==> src/rtl/led_pkg.sv <==
// Shared types and constants for the LED fade output stage.
package led_pkg;

  // Default brightness resolution; the top can override it per instance.
  localparam int unsigned PwmBitsDefault = 8;

  typedef logic [PwmBitsDefault-1:0] level_t;

  typedef enum logic [1:0] {
    StOff,
    StRising,
    StOn,
    StFalling
  } chan_state_e;

  // The DS_* pins light an LED when driven low.
  localparam logic LedActiveLow = 1'b1;

endpackage

==> src/rtl/led_fade_chan.sv <==
// One LED channel: brightness level, fade FSM and registered PWM output bit.
module led_fade_chan
  import led_pkg::*;
#(
  parameter int unsigned PwmBits = PwmBitsDefault
) (
  input  logic               clk_i,
  input  logic               rst_ni,
  input  logic [PwmBits-1:0] target_i,
  input  logic               step_i,
  input  logic [PwmBits-1:0] pwm_cnt_i,
  input  logic               en_i,
  input  logic               pattern_i,
  output logic               led_o,
  output logic               busy_o
);

  localparam logic [PwmBits-1:0] Max   = {PwmBits{1'b1}};
  localparam logic [PwmBits-1:0] MaxM1 = Max - 1'b1;
  localparam logic [PwmBits-1:0] One   = {{(PwmBits-1){1'b0}}, 1'b1};

  chan_state_e        state_q, state_d;
  logic [PwmBits-1:0] level_q, level_d;
  logic               led_q, led_d;
  logic               tgt_on;
  logic               lit;

  assign tgt_on = (target_i == Max);

  // Next level/state: bypass tracks the target, fade mode moves one LSB per step.
  always_comb begin
    state_d = state_q;
    level_d = level_q;
    if (!en_i) begin
      level_d = target_i;
      state_d = tgt_on ? StOn : StOff;
    end else if (step_i) begin
      unique case (state_q)
        StOff: begin
          if (tgt_on) begin
            level_d = level_q + 1'b1;
            state_d = (level_q == MaxM1) ? StOn : StRising;
          end
        end
        StRising: begin
          // A reversal only turns the direction; the level holds for this step.
          if (!tgt_on) begin
            state_d = StFalling;
          end else begin
            level_d = level_q + 1'b1;
            if (level_q == MaxM1) state_d = StOn;
          end
        end
        StOn: begin
          if (!tgt_on) begin
            level_d = level_q - 1'b1;
            state_d = (level_q == One) ? StOff : StFalling;
          end
        end
        StFalling: begin
          if (tgt_on) begin
            state_d = StRising;
          end else begin
            level_d = level_q - 1'b1;
            if (level_q == One) state_d = StOff;
          end
        end
        default: state_d = StOff;
      endcase
    end
  end

  // Lit decision and output polarity; bypass forwards the synchronized pattern.
  always_comb begin
    lit   = (level_q == Max) | (pwm_cnt_i < level_q);
    led_d = en_i ? (lit ^ LedActiveLow) : pattern_i;
  end

  // Bypass never reports busy, so a pattern change there cannot flag a fade.
  assign busy_o = en_i & (level_q != target_i);
  assign led_o  = led_q;

  // Channel state registers; reset leaves the LED dark.
  always_ff @(posedge clk_i or negedge rst_ni) begin
    if (!rst_ni) begin
      state_q <= StOff;
      level_q <= '0;
      led_q   <= LedActiveLow;
    end else begin
      state_q <= state_d;
      level_q <= level_d;
      led_q   <= led_d;
    end
  end

endmodule

==> src/rtl/led_fade_pwm.sv <==
// LED output stage: synchronizes the shifter pattern and fades each LED by PWM.
module led_fade_pwm
  import led_pkg::*;
#(
  parameter int unsigned N_LED    = 4,
  parameter int unsigned PWM_BITS = PwmBitsDefault,
  parameter int unsigned FADE_DIV = 94
) (
  input  logic             CLK,
  input  logic             RST_n,
  input  logic [N_LED-1:0] led_in,
  input  logic             en,
  output logic [N_LED-1:0] led_out,
  output logic             busy
);

  localparam logic [PWM_BITS-1:0] Max      = {PWM_BITS{1'b1}};
  localparam int unsigned         FadeW    = (FADE_DIV > 1) ? $clog2(FADE_DIV) : 1;
  localparam logic [FadeW-1:0]    FadeLast = FadeW'(FADE_DIV - 1);

  logic [N_LED-1:0]    sync1_q, led_s_q;
  logic [PWM_BITS-1:0] pwm_cnt_q, pwm_cnt_d;
  logic [FadeW-1:0]    fade_cnt_q, fade_cnt_d;
  logic                busy_q, busy_d;
  logic                wrap, step;
  logic [N_LED-1:0]    chan_busy;

  // Period counter and fade divider; step marks a period boundary.
  always_comb begin
    wrap       = (pwm_cnt_q == Max);
    step       = wrap && (fade_cnt_q == FadeLast);
    pwm_cnt_d  = pwm_cnt_q + 1'b1;
    fade_cnt_d = fade_cnt_q;
    if (wrap) fade_cnt_d = step ? '0 : fade_cnt_q + 1'b1;
    busy_d     = |chan_busy;
  end

  for (genvar i = 0; i < N_LED; i++) begin : g_chan
    logic [PWM_BITS-1:0] target;
    assign target = (led_s_q[i] ^ LedActiveLow) ? Max : '0;

    led_fade_chan #(
      .PwmBits(PWM_BITS)
    ) u_chan (
      .clk_i    (CLK),
      .rst_ni   (RST_n),
      .target_i (target),
      .step_i   (step),
      .pwm_cnt_i(pwm_cnt_q),
      .en_i     (en),
      .pattern_i(led_s_q[i]),
      .led_o    (led_out[i]),
      .busy_o   (chan_busy[i])
    );
  end

  assign busy = busy_q;

  // Two-flop synchronizer for the slow-domain pattern, plus shared counters.
  always_ff @(posedge CLK or negedge RST_n) begin
    if (!RST_n) begin
      sync1_q    <= '1;
      led_s_q    <= '1;
      pwm_cnt_q  <= '0;
      fade_cnt_q <= '0;
      busy_q     <= 1'b0;
    end else begin
      sync1_q    <= led_in;
      led_s_q    <= sync1_q;
      pwm_cnt_q  <= pwm_cnt_d;
      fade_cnt_q <= fade_cnt_d;
      busy_q     <= busy_d;
    end
  end

endmodule

==> config.mk <==
export PLATFORM = asap7
export DESIGN_NAME = led_fade_pwm
export DESIGN_NICKNAME = d
export VERILOG_FILES = /design/src/rtl/led_pkg.sv /design/src/rtl/led_fade_chan.sv /design/src/rtl/led_fade_pwm.sv
export SDC_FILE = /design/constraint.sdc
export NUM_CORES = 1
export LEC_CHECK = 0
export BUFFER_PORTS_ARGS = -buffer_cell BUFx2_ASAP7_75t_R
export CAP_MARGIN = 10
export CORE_ASPECT_RATIO = 1.25
export CORE_MARGIN = 1
export CORE_UTILIZATION = 55
export CORNER = TC
export DETAILED_ROUTE_END_ITERATION = 8
export PLACE_DENSITY_LB_ADDON = 0.12
export SLEW_MARGIN = 20
export SYNTH_ARGS = -nofsm -noshare
export SYNTH_HDL_FRONTEND = slang
export SYNTH_HIERARCHICAL = 1
export SYNTH_MINIMUM_KEEP_SIZE = 0
export SYNTH_SLANG_ARGS = --single-unit
export TNS_END_PERCENT = 100
==> constraint.sdc <==
# times in ps, capacitances in fF
create_clock -name CLK -period 1140 [get_ports CLK]
set_clock_uncertainty 10 [all_clocks]
set_input_delay 114 -clock CLK [delete_from_list [all_inputs] [get_ports CLK]]
set_output_delay 114 -clock CLK [all_outputs]
set_load 2 [all_outputs]
==> results.toml <==
[outcome]
status = "finished clean"

[worst_setup_path]
crit_fanout = 16
critPathMostFrequentCell = "INVx1"
path_cells = "OR4x2 -> OR2x2 -> OR5x1 -> INVx1 -> INVx1 -> OR3x1 -> NAND2x1 -> AOI22x1"
setup.worst_path.end_class = "register"
critical-path-top-delay-family = "simple AND/OR/NAND/NOR gates"
slowest_stage = "DFFASRHQNx1"
max_stage_delay_ps = 77
worstPathRequired_ps = 1188
worst-setup-path-type = "reg -> reg"
critPathLaunchType = "register"
critPathArrivalTime_ps = 535
path_buf_inv = 2

[power]
powerDensity_mw_per_mm2 = 2290
power_frac_comb_pct = 34.6
swShare_pct = 38.7
clkPwrFrac_pct = 24.6
seqPwrFrac_pct = 40.8
vdd_ir_drop_max_uv = 766
p_switching_mw = 0.0838
p_leak_nw = 64.9
intPower_mw = 0.133

[timing]
finalSetupTns_ps = 0
fmax_mhz = 2050
period_minus_slack_ps = 487
finalCritPeriodShare_pct = 42.8
tightest_slew_ps = 225
hold_ws_ps = 31.8
report.final.slew_viol_count = 0
rsz0062_at_grt = "false"
finalSetupViolations = 0
finalHoldViolations = 0
slew_headroom_pct = 29.7

[global_route]
gr-total-overflow = 0
m3_usage_pct = 21.1
grt-busiest-layer = "M2"
grt_max_degree = 55
m4_usage_pct = 1.77
first_global_vias = 5889
grt_pass1_wl_mm = 2.80
grtUsagem2_pct = 21.6
track_usage_pct = 9.61

[yosys]
synth_area_leaders = "DFFASRHQNx1 (28%), XNOR2x2 (7.8%), BUFx6f (5.8%), AOI22x1 (3.8%), OA21x2 (3.6%)"
synth_largest_area_cell = "DFFASRHQNx1"
ys_ff_latch = 68
synth_cell_types = 37
ys.flop_type = "DFFASRHQNx1"
avgSynthCellArea_um2 = 0.135
synth_cells = 683
yosysWarnings = 36
async_flop_share_pct = 100
synth_top_area_share_pct = 27.9
ys_seq_area_share_pct = 27.9
netlist_area_um2 = 92.5

[route]
firstDrtPassIters = 4
viasPerCell = 7.89
antenna_left = 0
routedWlPerCell_um = 2.06
drc = 0
via_count = 6546
drt_iter0_drc = 177
drt-total-wl_mm = 1.71

[place]
portBuffers = 11
hpwl_mm = 1.18
place.gp.congestion = 0.537
placed_area_um2 = 92.6

[floorplan]
ioPinCount = 12
coreArea_um2 = 165
chipWidth_um = 13.6
die_h_um = 16.5
die_area_um2 = 224
num_rows = 53
start_util_pct = 56.0

[layout]
nets = 727
drive_gt1_share_pct = 32.6
final_area_um2 = 94.4
num_antenna_cells = 0
syn_to_final_growth_pct = 2.02

[clock_tree]
htreeDepth = 3
cts_hold_buffers = 0
cts_root_buf = "BUFx4"
ctsResizeCount = 0
cts_setup_buffers = 0
numCtsBuffers = 9
clock_latency_ps = 65
path_clk_slew_ps = 24
clkSinkCount = 68
cts_tree = "built"
clock_path_buffers = 2

[hold_path]
holdCritPathClass = "reg -> reg"

[run]
maxCapViolCount = 0
-- per-stage QoR --
stage          power [mW]  utilization [%]  setup WS, ps  instances
2_1_floorplan       0.169                -           706        746
3_3_place_gp        0.163             56.0           642        815
3_5_place_dp        0.164             56.0           634        815
4_1_cts             0.217             57.1           652        830
5_1_grt             0.224             57.1           632        830
6_report            0.216             57.1           653        830
-- cells by family (layout without fill, tap and decap cells) --
kind of cell             count (synthesis)  in the layout  synth area share, %
AND/OR/NAND/NOR                        242            242                 24.5
AO/OA/AOI/OAI                          205            205                 27.9
buffers and inverters                  107             85                 10.1
flip-flops                              68             68                 27.9
XOR/XNOR                                48             48                 8.32
adder cells (fa/ha/maj)                  8              8                 1.13
other                                    5             68                0.236
-- sequential cells by signal (all words and copies together), names as in the netlist --
name                   count
busy                       1
fade_cnt_q                 7
g_chan.u_chan/led_o        4
g_chan.u_chan/level_q     32
g_chan.u_chan/state_q      8
led_s_q                    4
pwm_cnt_q                  8
sync1_q                    4
-- worst reg2reg max path, stage delays in order (launching register included) --
cell and delay [ps]:
DFFASRHQNx1 77, OR4x2 59, OR2x2 39, OR5x1 63, INVx1 74, INVx1 36, OR3x1 48, NAND2x1 48
AOI22x1 26
-- layout make-up --
cell class              count  area (µm²)
fillers                   857        71.0
flip-flops and latches     68        25.8
tie cells                  68        2.97
clock inverters             2       0.175
repair buffers             13       0.991
multi-input cells         503        57.2
inverters                  57        2.55
clock buffers              13        1.60
well taps                 106        3.09
-- final timing paths --
kind	from	end	slack, ps	cells after the start
max	pwm_cnt_q[0]	g_chan[3].u_chan/level_q[6]	653	8
min	sync1_q[3]	led_s_q[3]	32	1
max reg2reg	pwm_cnt_q[0]	g_chan[3].u_chan/level_q[6]	653	8
min reg2reg	sync1_q[3]	led_s_q[3]	32	1
max in group asynchronous	RST_n	sync1_q[1]	899	2
min in group asynchronous	RST_n	g_chan[2].u_chan/level_q[1]	56	1
-- placed cells by master (no fill, tap or decap), drive strengths merged --
cell,n
OR3,27
INV,59
AO222,4
XOR2,3
AND5,4
AND3,38
AO221,4
OR4,34
NOR3,4
NOR2,24
TIEHI,68
AO32,4
AND2,35
OA22,4
AOI211,9
AOI22,24
MAJ,8
DFFASRHQN,68
OAI22,17
AOI21,24
XNOR2,45
AND4,16
OA21,33
NAND2,32
BUF,26
OAI21,16
OR5,6
OA222,4
AO21,29
OR2,22
OA31,8
OA211,25
-- per-layer routing --
layer  up-vias  wire [µm]
M6           0          0
M3         300        948
M1        2484          -
M5           0         25
M2        3733        630
M4          29        108
M7           -          0
-- power by group through the flow --
stage / logic (mW) / registers, mW / clock network, mW
2_1_floorplan: 0.0946 / 0.0739 / 0
3_3_place_gp: 0.0733 / 0.0895 / 0
3_5_place_dp: 0.0744 / 0.0897 / 0
4_1_cts: 0.0746 / 0.0881 / 0.0540
5_1_grt: 0.0782 / 0.0895 / 0.0562
6_report: 0.0748 / 0.0884 / 0.0533
-- Yosys cell counts (all sizes together) (6+ instances only) --
cell type and n:
AND2 35, AND3 38, AND4 16, AO21 29, AOI21 24, AOI211 9
AOI22 24, BUF 50, DFFASRHQN 68, INV 57, MAJ 8, NAND2 32
NOR2 24, OA21 33, OA211 25, OA31 8, OAI21 16, OAI22 17
OR2 22, OR3 27, OR4 34, OR5 6, XNOR2 45
Power figures use the tool's default switching activity.
